## config.mk

```make
export PLATFORM = asap7
export DESIGN_NAME = motor_ramp_sequencer
export DESIGN_NICKNAME = d
export VERILOG_FILES = /design/src/rtl/motor_ramp_sequencer_pkg.sv /design/src/rtl/motor_ramp_sequencer_ramp_tick.sv /design/src/rtl/motor_ramp_sequencer.sv
export SDC_FILE = /design/constraint.sdc
export NUM_CORES = 1
export LEC_CHECK = 0
export ABC_AREA = 1
export BUFFER_PORTS_ARGS = -buffer_cell BUFx2_ASAP7_75t_R
export CORE_UTILIZATION = 60
export CORNER = WC
export DETAILED_ROUTE_END_ITERATION = 7
export PLACE_DENSITY = 0.78
export REMOVE_ABC_BUFFERS = 1
export SLEW_MARGIN = 10
export SYNTH_ARGS = -nofsm -noshare
export SYNTH_HDL_FRONTEND = slang
export SYNTH_SLANG_ARGS = --single-unit
```

## constraint.sdc

```tcl
# times in ps, capacitances in fF
create_clock -name clock -period 1415 [get_ports clock]
set_input_delay 212.25 -clock clock [delete_from_list [all_inputs] [get_ports clock]]
set_output_delay 212.25 -clock clock [all_outputs]
set_load 0.5 [all_outputs]
```

## src/rtl/motor_ramp_sequencer_pkg.sv

```systemverilog
// Shared types and default timing for the stepper ramp sequencer.
// Speed width matches the MotorDriver speed input.
package motor_ramp_sequencer_pkg;

  localparam int SPEED_W = 10;
  localparam int CNT_W   = 32;

  localparam int DEF_MAX_SPEED        = 400;
  localparam int DEF_STEP             = 25;
  localparam int DEF_RAMP_DIV         = 1_000_000;
  localparam int DEF_SETTLE_CYCLES    = 100_000;
  localparam int DEF_DIR_SETUP_CYCLES = 100;

  typedef logic [SPEED_W-1:0] speed_t;

  typedef enum logic [2:0] {
    IDLE,
    WAKE,
    RAMP,
    HOLD,
    FLIP
  } state_t;

  // Move cur toward goal by at most step, landing exactly on goal when closer.
  function automatic speed_t step_toward(input speed_t cur, input speed_t goal, input speed_t step);
    speed_t diff;
    if (goal > cur) begin
      diff = goal - cur;
      return cur + ((diff < step) ? diff : step);
    end else begin
      diff = cur - goal;
      return cur - ((diff < step) ? diff : step);
    end
  endfunction

endpackage

```

## src/rtl/motor_ramp_sequencer_ramp_tick.sv

```systemverilog
// Free-running divider producing a one-cycle tick every 'load' cycles.
// Clearing restarts the period so the first tick lands 'load' cycles later.
module ramp_tick
  import motor_ramp_sequencer_pkg::*;
(
  input  logic             clock,
  input  logic             reset,
  input  logic             clear,
  input  logic [CNT_W-1:0] load,
  output logic             tick
);

  logic [CNT_W-1:0] count;

  assign tick = (count == load - CNT_W'(1));

  always_ff @(posedge clock or posedge reset) begin
    if (reset) begin
      count <= '0;
    end else if (clear || tick) begin
      count <= '0;
    end else begin
      count <= count + CNT_W'(1);
    end
  end

endmodule

```

## src/rtl/motor_ramp_sequencer.sv

```systemverilog
// Command latch, bounded-acceleration ramp and reversal sequencing for one
// stepper channel feeding a MotorDriver.
module motor_ramp_sequencer
  import motor_ramp_sequencer_pkg::*;
#(
  parameter int MAX_SPEED        = DEF_MAX_SPEED,
  parameter int STEP             = DEF_STEP,
  parameter int RAMP_DIV         = DEF_RAMP_DIV,
  parameter int SETTLE_CYCLES    = DEF_SETTLE_CYCLES,
  parameter int DIR_SETUP_CYCLES = DEF_DIR_SETUP_CYCLES
)
(
  input  logic               clock,
  input  logic               reset,
  input  logic               cmd_valid,
  output logic               cmd_ready,
  input  logic [SPEED_W-1:0] cmd_speed,
  input  logic               cmd_dir,
  input  logic               cmd_enable,
  input  logic               estop,
  output logic [SPEED_W-1:0] speed,
  output logic               dir,
  output logic               run_en,
  output logic               busy
);

  localparam speed_t MAX_S  = speed_t'(MAX_SPEED);
  localparam speed_t STEP_S = speed_t'(STEP);

  state_t           state;
  state_t           state_nxt;
  speed_t           speed_nxt;
  logic             dir_nxt;
  speed_t           tgt_speed;
  logic             tgt_dir;
  logic             tgt_en;
  speed_t           goal;
  logic             tick;
  logic             tick_clear;
  logic [CNT_W-1:0] tick_load;

  assign cmd_ready = (state != FLIP);
  assign run_en    = (state != IDLE);
  assign busy      = (state inside {WAKE, RAMP, FLIP});

  // A reversal is expressed as a goal of zero until the direction has flipped.
  assign goal = (tgt_en && (tgt_dir == dir)) ? tgt_speed : '0;

  always_ff @(posedge clock or posedge reset) begin
    if (reset) begin
      tgt_speed <= '0;
      tgt_dir   <= 1'b1;
      tgt_en    <= 1'b0;
    end else if (estop) begin
      tgt_en <= 1'b0;
    end else if (cmd_valid && cmd_ready) begin
      tgt_speed <= (cmd_speed > MAX_S) ? MAX_S : cmd_speed;
      tgt_dir   <= cmd_dir;
      tgt_en    <= cmd_enable;
    end
  end

  // One divider serves the wake settle, the direction setup and the ramp period.
  always_comb begin
    case (state)
      WAKE:    tick_load = CNT_W'(SETTLE_CYCLES);
      FLIP:    tick_load = CNT_W'(DIR_SETUP_CYCLES);
      default: tick_load = CNT_W'(RAMP_DIV);
    endcase
  end

  assign tick_clear = (state_nxt != state);

  ramp_tick u_ramp_tick (
    .clock (clock),
    .reset (reset),
    .clear (tick_clear),
    .load  (tick_load),
    .tick  (tick)
  );

  always_ff @(posedge clock or posedge reset) begin
    if (reset) begin
      state <= IDLE;
      speed <= '0;
      dir   <= 1'b1;
    end else begin
      state <= state_nxt;
      speed <= speed_nxt;
      dir   <= dir_nxt;
    end
  end

  always_comb begin
    state_nxt = state;
    speed_nxt = speed;
    dir_nxt   = dir;
    if (estop) begin
      state_nxt = IDLE;
      speed_nxt = '0;
    end else begin
      case (state)
        IDLE: begin
          speed_nxt = '0;
          if (tgt_en) begin
            dir_nxt   = tgt_dir;
            state_nxt = WAKE;
          end
        end
        WAKE: begin
          if (!tgt_en) begin
            state_nxt = IDLE;
          end else if (tick) begin
            state_nxt = RAMP;
          end
        end
        RAMP: begin
          // Arrival is acted on immediately; otherwise speed only moves on a tick.
          if (speed == goal) begin
            if ((goal == '0) && !tgt_en) begin
              state_nxt = IDLE;
            end else if ((goal == '0) && (tgt_dir != dir)) begin
              state_nxt = FLIP;
              dir_nxt   = tgt_dir;
            end else begin
              state_nxt = HOLD;
            end
          end else if (tick) begin
            speed_nxt = step_toward(speed, goal, STEP_S);
          end
        end
        HOLD: begin
          if ((goal != speed) || !tgt_en || (tgt_dir != dir)) begin
            state_nxt = RAMP;
          end
        end
        FLIP: begin
          if (tick) begin
            state_nxt = RAMP;
          end
        end
        default: begin
          state_nxt = IDLE;
          speed_nxt = '0;
        end
      endcase
    end
  end

endmodule

```

==> insert_results.sql, run 1 <==
INSERT INTO impl_metrics (metric_group, metric, value, unit) VALUES
('clock_tree', 'clock_latency', '90', 'ps'),
('route', 'routed_wire_length_per_instance', '1.80', 'um'),
('setup_path', 'reg2reg_start', 'tgt_dir', ''),
('setup_path', 'slowest_stage', 'DFFASRHQNx1_ASAP7_75t_R', ''),
('min_path', 'worst_hold_path.num_cells', '2', ''),
('layout', 'flow.area_growth_from_synthesis', '7.88', '%'),
('route', 'detail-route-antenna-nets', '0', ''),
('floorplan', 'num_io_pins', '30', ''),
('clock_tree', 'tritoncts_num_sinks', '57', ''),
('route', 'route.detailed.drc', '0', ''),
('min_path', 'holdCritPathClass', 'flop to flop', ''),
('timing', 'timing_hold_violations_final', '0', ''),
('layout', 'antennaDiodeCount', '0', ''),
('layout', 'most_frequent_standard_cell_in_the_layout_excluding_fill_and_tap_cells', 'INVx1_ASAP7_75t_R', ''),
('timing', 'clock_skew', '6.72', 'ps'),
('global_route', 'grtUsageTotal', '0.104', ''),
('placement', 'place_hpwl', '1250', 'um'),
('clock_tree', 'cts.hold.buffers_added', '0', ''),
('layout', 'drive_above_1_share', '0.196', ''),
('setup_path', 'timing.critical_path.arrival', '1155', 'ps'),
('timing', 'max_freq', '911', 'MHz'),
('setup_path', 'timing_worst_setup_path_type', 'flop to flop', ''),
('yosys', 'synth_seq_cells', '57', ''),
('min_path', 'hold_end', 'u_ramp_tick.count[15]', ''),
('route', 'initialDrtViolationCount', '65', ''),
('timing', 'worst-slew-pin-transition', '258', 'ps'),
('floorplan', 'die_y', '13.6', 'um'),
('flow_run', 'timing.max_cap.violations', '0', ''),
('power_and_ir_drop', 'power.combinational.fraction', '0.510', ''),
('power_and_ir_drop', 'power.share.switching', '0.434', ''),
('clock_tree', 'cts_buffer_depth', '2', ''),
('global_route', 'first_global_vias', '5500', ''),
('timing', 'totalNegativeSetupSlack', '0', 'ps'),
('floorplan', 'placement_row_count', '42', ''),
('layout', 'mostFrequentLayoutCells', 'INVx1_ASAP7_75t_R, NAND2x1_ASAP7_75t_R, DFFASRHQNx1_ASAP7_75t_R, TIEHIx1_ASAP7_75t_R, OAI21x1_ASAP7_75t_R', ''),
('clock_tree', 'htree_levels', '3', ''),
('timing', 'rsz_0062_raised_after_global_routing', 'no', ''),
('yosys', 'synth_warnings', '1', ''),
('route', 'postRouteWirelength', '1480', 'um'),
('timing', 'final_max_slew_viol_count', '0', ''),
('setup_path', 'critical_path.startpoint', 'tgt_dir', ''),
('clock_tree', 'cts_resized', '0', ''),
('timing', 'timing.final.crit_share', '0.776', ''),
('power_and_ir_drop', 'cellLeakagePower', '989', 'nW'),
('yosys', 'post_synthesis_adder_cell_area_fraction', '0.00252', ''),
('clock_tree', 'cts_tree', 'done', ''),
('route', 'via_count_of_the_routed_design', '5713', ''),
('clock_tree', 'cts_root_buffer', 'BUFx4_ASAP7_75t_R', ''),
('setup_path', 'reg2reg_depth', '21', ''),
('floorplan', 'coreArea', '131', 'um^2'),
('setup_path', 'worst-path-buf-inv', '4', ''),
('yosys', 'area_of_the_mapped_netlist', '81.1', 'um^2'),
('clock_tree', 'post_cts_setup_buffers', '0', ''),
('floorplan', 'dieArea', '186', 'um^2'),
('power_and_ir_drop', 'ir_drop', '0.000626', 'V'),
('outcome', 'run_status', 'finished clean', ''),
('yosys', 'post_synth_inst_count', '661', ''),
('setup_path', 'timing.critical_path.fanout_max', '14', ''),
('layout', 'utilization_after_layout', '0.667', ''),
('yosys', 'post_synth_and_or_nand_nor_area_fraction', '0.357', ''),
('floorplan', 'die_width', '13.6', 'um'),
('setup_path', 'r2r_end', 'speed[7]', ''),
('yosys', 'synth_comb_area_leader', 'simple AND/OR/NAND/NOR gates', ''),
('yosys', 'avgSynthCellArea', '0.123', 'um^2'),
('layout', 'fin_nets', '753', ''),
('setup_path', 'cp_common_cell', 'OAI21x1_ASAP7_75t_R', ''),
('yosys', 'post_synth_xor_area_fraction', '0.0479', ''),
('setup_path', 'worst-r2r-setup-slack', '318', 'ps'),
('timing', 'report.final.setup_viol', '0', ''),
('min_path', 'hold_path_startpoint', 'u_ramp_tick.count[15]', ''),
('global_route', 'grt_start_max_net_pins', '58', '');
## synthesized netlist by cell type (all sizes together)
master | instances | area (um^2)
INV | 113 | 5.19
NAND2 | 88 | 8.40
DFFASRHQN | 57 | 21.6
NOR2 | 57 | 5.28
OAI21 | 56 | 6.53
AOI21 | 47 | 5.48
AND3 | 41 | 3.59
AO21 | 30 | 2.62
OR3 | 24 | 2.10
XOR2 | 24 | 3.88
BUF | 23 | 2.62
NAND3 | 21 | 4.16
OA21 | 18 | 1.84
AND2 | 17 | 1.55
NOR3 | 14 | 2.38
AND4 | 5 | 0.510
OR4 | 5 | 0.510
AO32 | 4 | 0.467
AOI211 | 4 | 0.700
AND5 | 3 | 0.350
AO221 | 2 | 0.292
AO22 | 2 | 0.262
OA211 | 2 | 0.233
FA | 1 | 0.204
OA22 | 1 | 0.146
OR2 | 1 | 0.117
TIEHI | 1 | 0.0437
## layer usage
metal,vias up,wire (um),track usage
M1,2244,-,-
M2,3158,488,0.209
M3,269,857,0.248
M4,42,94,0.0133
M5,0,41,0.0299
M6,0,0,0
M7,-,0,0
## how the worst max path moves through the flow
| stage | to | slack, ps | depth (start not counted) |
|---|---|---|---|
| after detailed placement | speed[9] | 328 | 21 |
| final | speed[7] | 318 | 21 |
| after floorplan | speed[7] | 398 | 20 |
| after global routing | speed[6] | 277 | 20 |
| after global placement | speed[7] | 348 | 21 |
| after CTS | speed[7] | 323 | 21 |
## cells by family (layout without fill, tap and decap cells)
group,Yosys count,count (layout)
AO/OA/AOI/OAI,166,166
AND/OR/NAND/NOR,276,276
adder cells (fa/ha/maj),1,1
buffers and inverters,136,159
other,1,57
flip-flops,57,57
XOR/XNOR,24,24
## area by class of cell
cell class	instances	area [um^2]
clock inverter	1	0.0729
sequential	57	21.6
tap	84	2.45
fill	688	43.6
clock buffer	14	1.75
multi-input combinational	467	51.6
inverter	113	5.22
tie	57	2.49
timing repair buffer	31	2.26
## sequential cells by signal, summed over array words and instances (netlist names)
signal	cells
dir	1
speed	10
state	3
tgt_dir	1
tgt_en	1
tgt_speed	9
u_ramp_tick.count	32
## tightest hold or removal path, stage by stage (launching register included)
cell and delay, ps:
DFFASRHQNx1_ASAP7_75t_R 88, NAND2x1_ASAP7_75t_R 16, AND3x1_ASAP7_75t_R 24
## power groups by stage
stage                     sequential, mW  clock (mW)  combinational, mW
final                             0.0288      0.0310             0.0622
after global placement            0.0294           0             0.0610
after global routing              0.0290      0.0326             0.0652
after detailed placement          0.0295           0             0.0619
after floorplan                   0.0292           0             0.0552
after CTS                         0.0288      0.0313             0.0621
## stage by stage
stage	power [mW]	hold slack [ps]	instance area (um^2)	cells	setup slack (ps)
after floorplan	0.0844	98.8	80.9	694	398
after CTS	0.122	103	87.4	824	323
final	0.122	102	87.4	824	318
after detailed placement	0.0914	102	85.6	809	328
after global placement	0.0904	101	85.6	809	348
after global routing	0.127	107	87.4	824	277
Power figures use the tool's default switching activity.
==> run 2: changes to the inputs <==
CORE_UTILIZATION = 57   (was 60)
clock period = 1000 ps   (was 1415 ps; I/O delays follow)
==> run 2 against run 1 <==
Net effect:
- routed wire length increased by 3.7%
- setup slack got worse by 280 ps
- critical path depth decreased by 3
- highest routed layer unchanged
==> insert_results.sql, run 2 (synthesis gave the netlist of run 1 again) <==
INSERT INTO impl_metrics (metric_group, metric, value, unit) VALUES
('global_route', 'gr-total-overflow', '0', ''),
('floorplan', 'coreArea', '138', 'um^2'),
('setup_path', 'slowest_stage', 'DFFASRHQNx1_ASAP7_75t_R', ''),
('setup_path', 'critical_path.startpoint', 'dir', ''),
('power_and_ir_drop', 'power_density', '2000', 'nW/um^2'),
('setup_path', 'cp_top_family', 'simple AND/OR/NAND/NOR gates', ''),
('layout', 'multiInputGateArea', '51.6', 'um^2'),
('power_and_ir_drop', 'p_clk_frac', '0.268', ''),
('clock_tree', 'cts_tree', 'done', ''),
('route', 'm2_length', '527', 'um'),
('power_and_ir_drop', 'power.combinational.fraction', '0.503', ''),
('route', 'initialDrtViolationCount', '68', ''),
('setup_path', 'timing.critical_path.arrival', '1015', 'ps'),
('placement', 'dpl-instance-area', '86.3', 'um^2'),
('floorplan', 'placement_row_count', '43', ''),
('setup_path', 'timing_worst_setup_path_type', 'flop to flop', ''),
('setup_path', 'worst_path_cell_chain', 'AND2x4, OAI21x1, NOR2x1, NAND2x1, NAND2x1, NOR2x1, AOI21x1, OAI21x1, NOR2x1, BUFx2, AOI21x1, NOR3x1, OAI21x1, AOI21x1, OAI21x1, AOI21x1, AND2x2, OAI21x1', ''),
('clock_tree', 'clk_pin_slew', '32', 'ps'),
('min_path', 'hold_path_startpoint', 'cmd_dir', ''),
('layout', 'most_frequent_standard_cell_in_the_layout_excluding_fill_and_tap_cells', 'INVx1_ASAP7_75t_R', ''),
('power_and_ir_drop', 'power.share.switching', '0.424', ''),
('layout', 'antennaDiodeCount', '0', ''),
('route', 'm3_wirelength', '854', 'um'),
('route', 'post_drt_via_cell_ratio', '7.04', ''),
('timing', 'relSlewSlack', '0.168', ''),
('clock_tree', 'cts_buffer_depth', '2', ''),
('min_path', 'holdCritPathClass', 'input pin to flop', ''),
('route', 'detail-route-antenna-nets', '0', ''),
('floorplan', 'dieArea', '194', 'um^2'),
('global_route', 'grt_start_max_net_pins', '58', ''),
('timing', 'timing.final.crit_share', '0.959', ''),
('clock_tree', 'clock_latency', '90', 'ps'),
('timing', 'final_max_slew_viol_count', '0', ''),
('clock_tree', 'htree_levels', '3', ''),
('layout', 'drive_above_1_share', '0.205', ''),
('timing', 'worst-slew-pin-transition', '266', 'ps'),
('global_route', 'grtUsageTotal', '0.101', ''),
('timing', 'report.final.setup_viol', '0', ''),
('timing', 'finalWorstPathRequiredPeriod', '959', 'ps'),
('route', 'route.detailed.drc', '0', ''),
('power_and_ir_drop', 'internal-power', '0.101', 'mW'),
('floorplan', 'die_width', '13.9', 'um'),
('setup_path', 'critPathLaunchType', 'flop', ''),
('layout', 'flow.area_growth_from_synthesis', '9.03', '%'),
('route', 'postRouteWirelength', '1540', 'um'),
('outcome', 'run_status', 'finished clean', ''),
('timing', 'timing_hold_violations_final', '0', ''),
('timing', 'rsz_0062_raised_after_global_routing', 'no', ''),
('layout', 'largest-register', 'u_ramp_tick.count', ''),
('setup_path', 'cp_common_cell', 'OAI21x1_ASAP7_75t_R', ''),
('route', 'm4_routed_wirelength', '100', 'um'),
('layout', 'final_cell_area', '88.4', 'um^2'),
('flow_run', 'timing.max_cap.violations', '0', ''),
('setup_path', 'cp.required', '1056', 'ps'),
('layout', 'layout_cells_excl_fill', '834', ''),
('floorplan', 'die_y', '13.9', 'um'),
('clock_tree', 'cts_root_buffer', 'BUFx4_ASAP7_75t_R', ''),
('power_and_ir_drop', 'switchingPower', '0.0748', 'mW'),
('power_and_ir_drop', 'ir_drop', '0.000876', 'V'),
('setup_path', 'critical_path.endpoint_type', 'flop', ''),
('power_and_ir_drop', 'cellLeakagePower', '1010', 'nW'),
('layout', 'n_fill_cell', '729', ''),
('placement', 'post-place-cells', '818', ''),
('layout', 'largest_registers', 'u_ramp_tick.count (32), speed (10), tgt_speed (9)', ''),
('clock_tree', 'numCtsBuffers', '9', ''),
('route', 'routed_wire_length_per_instance', '1.84', 'um'),
('route', 'via_count_of_the_routed_design', '5873', ''),
('clock_tree', 'post_cts_setup_buffers', '0', ''),
('setup_path', 'worst-path-buf-inv', '1', ''),
('layout', 'mostFrequentLayoutCells', 'INVx1_ASAP7_75t_R, NAND2x1_ASAP7_75t_R, DFFASRHQNx1_ASAP7_75t_R, TIEHIx1_ASAP7_75t_R, OAI21x1_ASAP7_75t_R', ''),
('placement', 'port_bufs', '29', ''),
('clock_tree', 'tritoncts_num_sinks', '57', ''),
('placement', 'finalWeightedCongestion', '0.585', ''),
('global_route', 'grt_pass1_wl', '2550', 'um'),
('floorplan', 'num_io_pins', '30', ''),
('timing', 'worst_hold_slack', '88.8', 'ps'),
('floorplan', 'initial_utilization', '0.588', ''),
('layout', 'fin_nets', '760', ''),
('route', 'drt_first_pass_iters', '3', ''),
('setup_path', 'slowest_delay', '128', 'ps'),
('setup_path', 'reg2reg_start', 'dir', ''),
('power_and_ir_drop', 'pwr-share-seq', '0.229', ''),
('layout', 'seq_area', '21.6', 'um^2'),
('placement', 'place_hpwl', '1280', 'um'),
('timing', 'max_freq', '1040', 'MHz'),
('layout', 'largest_reg_flops', '32', ''),
('timing', 'clock_skew', '7.54', 'ps'),
('global_route', 'first_global_vias', '5466', ''),
('setup_path', 'timing.critical_path.fanout_max', '7', '');
run 2: power by group through the flow:
stage	Combinational (mW)	Sequential [mW]	Clock (mW)
after global placement	0.0868	0.0412	0
after floorplan	0.0778	0.0412	0
final	0.0887	0.0404	0.0473
after global routing	0.0929	0.0406	0.0499
after detailed placement	0.0881	0.0413	0
after CTS	0.0883	0.0404	0.0480
run 2: worst paths after layout:
kind,end,slack [ps],depth (start not counted)
max in group asynchronous,tgt_dir,765,2
setup / recovery,speed[9],41,18
setup reg to reg,speed[9],41,18
hold / removal,tgt_dir,89,2
min in group asynchronous,tgt_speed[2],124,2
hold reg to reg,u_ramp_tick.count[1],101,2
run 2: area by class of cell:
type	instances	area share
tie	57	0.0282
multi-input combinational	467	0.584
tap	86	0.0284
inverter	113	0.0591
timing repair buffer	38	0.0332
clock buffer	16	0.0229
sequential	57	0.245
run 2: layer usage:
layer  share of wire  global-route usage
M2              0.34               0.212
M3              0.56               0.227
M4             0.065              0.0152
M5             0.036              0.0308
M6                 0                   0
M7                 0                   0
run 2: repair_timing:
action,in CTS,in global routing
endpoints found under the setup margin,0,3
resized for setup,0,2
hold buffers,0,0
run 2: stage by stage:
| step | power [mW] | util | setup WS [ps] | setup TNS (ps) |
|---|---|---|---|---|
| detailed placement | 0.129 | 0.626 | 44.1 | 0 |
| finish | 0.177 | 0.641 | 41.3 | 0 |
| CTS | 0.177 | 0.640 | 35.2 | 0 |
| floorplan | 0.119 | - | -16.8 | -84.2 |
| global placement | 0.128 | 0.626 | 53.0 | 0 |
| global route | 0.183 | 0.641 | 1.82 | 0 |
==> run 3: changes to the inputs <==
CORE_UTILIZATION = 25   (was 57)
PLACE_DENSITY = 0.41   (was 0.78)
==> run 3 against run 2 <==
Net effect:
- non-clock buffer count is 2 lower
- design area is 1.5% higher
- sequential power hardly changed
- count of clock-buffer cells in the layout is 4 lower
- sequential cell count stayed put
- largest power group unchanged
- clock power is 2% lower
- critical endpoint is now u_ramp_tick.count[20]
- total power is 0.78% lower
- setup slack better by 15 ps
==> insert_results.sql, run 3 (synthesis gave the netlist of run 1 again) <==
INSERT INTO impl_metrics (metric_group, metric, value, unit) VALUES
('setup_path', 'critPathLaunchType', 'flop', ''),
('floorplan', 'num_io_pins', '30', ''),
('timing', 'timing.final.crit_share', '0.943', ''),
('timing', 'finalWorstPathRequiredPeriod', '943', 'ps'),
('global_route', 'grt_pass1_wl', '2860', 'um'),
('clock_tree', 'cts_resized', '0', ''),
('global_route', 'gr-total-overflow', '0', ''),
('global_route', 'first_global_vias', '5372', ''),
('global_route', 'grt_start_max_net_pins', '35', ''),
('layout', 'layout_cells_excl_fill', '878', ''),
('route', 'routed_wire_length_per_instance', '2.06', 'um'),
('placement', 'post-place-cells', '862', ''),
('setup_path', 'timing.critical_path.fanout_max', '25', ''),
('power_and_ir_drop', 'p_total', '0.175', 'mW'),
('timing', 'rsz_0062_raised_after_global_routing', 'no', ''),
('route', 'postRouteWirelength', '1810', 'um'),
('layout', 'flow.area_growth_from_synthesis', '10.7', '%'),
('route', 'detail-route-antenna-nets', '0', ''),
('timing', 'timing_hold_violations_final', '0', ''),
('floorplan', 'dieArea', '400', 'um^2'),
('timing', 'worst-slew-pin-transition', '177', 'ps'),
('layout', 'utilization_after_layout', '0.281', ''),
('min_path', 'holdCritPathClass', 'input pin to flop', ''),
('layout', 'largest-register', 'u_ramp_tick.count', ''),
('timing', 'clock_skew', '6.69', 'ps'),
('layout', 'most_frequent_standard_cell_in_the_layout_excluding_fill_and_tap_cells', 'INVx1_ASAP7_75t_R', ''),
('setup_path', 'critical_path.endpoint_type', 'flop', ''),
('setup_path', 'reg2reg_depth', '16', ''),
('clock_tree', 'cts_tree', 'done', ''),
('timing', 'report.final.setup_viol', '0', ''),
('route', 'initialDrtViolationCount', '116', ''),
('clock_tree', 'clock_latency', '93', 'ps'),
('timing', 'postLayoutSetupSlackWorst', '56.7', 'ps'),
('global_route', 'grtUsageTotal', '0.0562', ''),
('clock_tree', 'tritoncts_num_sinks', '57', ''),
('setup_path', 'timing.critical_path.arrival', '1006', 'ps'),
('layout', 'antennaDiodeCount', '0', ''),
('clock_tree', 'post_cts_setup_buffers', '0', ''),
('outcome', 'run_status', 'finished clean', ''),
('placement', 'place_hpwl', '1510', 'um'),
('timing', 'relSlewSlack', '0.448', ''),
('route', 'route.detailed.drc', '0', ''),
('clock_tree', 'numCtsBuffers', '9', ''),
('placement', 'finalWeightedCongestion', '0.552', ''),
('floorplan', 'die_width', '20.0', 'um'),
('floorplan', 'coreArea', '319', 'um^2'),
('setup_path', 'timing_worst_setup_path_type', 'flop to flop', ''),
('clock_tree', 'cts_root_buffer', 'BUFx4_ASAP7_75t_R', ''),
('power_and_ir_drop', 'cellLeakagePower', '1010', 'nW'),
('min_path', 'worst_hold_path.num_cells', '2', ''),
('layout', 'n_fill_cell', '1520', ''),
('layout', 'drive_above_1_share', '0.205', ''),
('route', 'post_drt_via_cell_ratio', '6.43', ''),
('timing', 'final_max_slew_viol_count', '0', ''),
('route', 'via_count_of_the_routed_design', '5648', ''),
('floorplan', 'placement_row_count', '66', ''),
('floorplan', 'die_y', '20.0', 'um'),
('flow_run', 'timing.max_cap.violations', '0', ''),
('placement', 'port_bufs', '29', ''),
('timing', 'max_freq', '1060', 'MHz'),
('floorplan', 'initial_utilization', '0.254', ''),
('layout', 'largest_registers', 'u_ramp_tick.count (32), speed (10), tgt_speed (9)', ''),
('layout', 'mostFrequentLayoutCells', 'INVx1_ASAP7_75t_R, NAND2x1_ASAP7_75t_R, DFFASRHQNx1_ASAP7_75t_R, TIEHIx1_ASAP7_75t_R, OAI21x1_ASAP7_75t_R', ''),
('route', 'drt_first_pass_iters', '4', ''),
('clock_tree', 'htree_levels', '3', ''),
('setup_path', 'cp.required', '1063', 'ps'),
('layout', 'fin_nets', '758', ''),
('placement', 'dp_worst_setup_slack', '47.2', 'ps'),
('clock_tree', 'clk_pin_slew', '33', 'ps'),
('clock_tree', 'cts.hold.buffers_added', '0', ''),
('layout', 'largest_reg_flops', '32', ''),
('power_and_ir_drop', 'ir_drop', '0.000612', 'V'),
('power_and_ir_drop', 'power_density', '1950', 'nW/um^2'),
('clock_tree', 'cts_buffer_depth', '2', ''),
('timing', 'worst_hold_slack', '87.1', 'ps');
-- run 3: through the flow --
step	instance area, um^2	TNS (ps)
detailed placement	87.5	0
global placement	87.5	0
global route	89.7	0
floorplan	80.9	-84.2
CTS	89.4	0
finish	89.7	0
-- run 3: layer usage --
| layer | up-vias | track usage | wire, um |
|---|---|---|---|
| M2 | 3227 | 0.128 | 761 |
| M5 | 0 | 0.0143 | 38 |
| M7 | - | 0 | 0 |
| M3 | 132 | 0.120 | 948 |
| M4 | 33 | 0.00907 | 59 |
| M6 | 0 | 0 | 0 |
| M1 | 2256 | - | - |
-- run 3: cell type report --
class	instances	area, um^2	area share
multi-input combinational	467	51.8	0.578
tap	132	3.85	0.0429
timing repair buffer	36	2.78	0.0310
inverter	113	5.22	0.0582
clock inverter	4	0.379	0.00423
clock buffer	12	1.53	0.0171
sequential	57	21.6	0.241
tie	57	2.49	0.0278
-- run 3: power by group --
| part | switching [mW] | total [mW] | internal (mW) |
|---|---|---|---|
| clock network | 0.0220 | 0.0462 | 0.0242 |
| logic | 0.0531 | 0.0883 | 0.0343 |
| registers | 0.00351 | 0.0406 | 0.0370 |
-- run 3: critical path: stages (launching register included) --
cell and delay (ps):
DFFASRHQNx1_ASAP7_75t_R 140, NAND2x1_ASAP7_75t_R 45, AOI21x1_ASAP7_75t_R 38, BUFx5_ASAP7_75t_R 75, NAND3x2_ASAP7_75t_R 55, NAND2x2_ASAP7_75t_R 43
NOR2x1_ASAP7_75t_R 39, INVx1_ASAP7_75t_R 22, NOR2x1_ASAP7_75t_R 30, AND3x1_ASAP7_75t_R 69, AND5x1_ASAP7_75t_R 73, OA21x2_ASAP7_75t_R 40
XOR2x2_ASAP7_75t_R 41, OR3x1_ASAP7_75t_R 52, NOR2x2_ASAP7_75t_R 27, BUFx5_ASAP7_75t_R 57, AND3x1_ASAP7_75t_R 49
-- run 3: final timing paths --
path / start / end / slack (ps)
setup / recovery: tgt_dir / u_ramp_tick.count[20] / 57
hold / removal: cmd_dir / tgt_dir / 87
setup reg to reg: tgt_dir / u_ramp_tick.count[20] / 57
hold reg to reg: u_ramp_tick.count[1] / u_ramp_tick.count[1] / 103
max in group asynchronous: reset / speed[0] / 739
min in group asynchronous: reset / u_ramp_tick.count[28] / 94
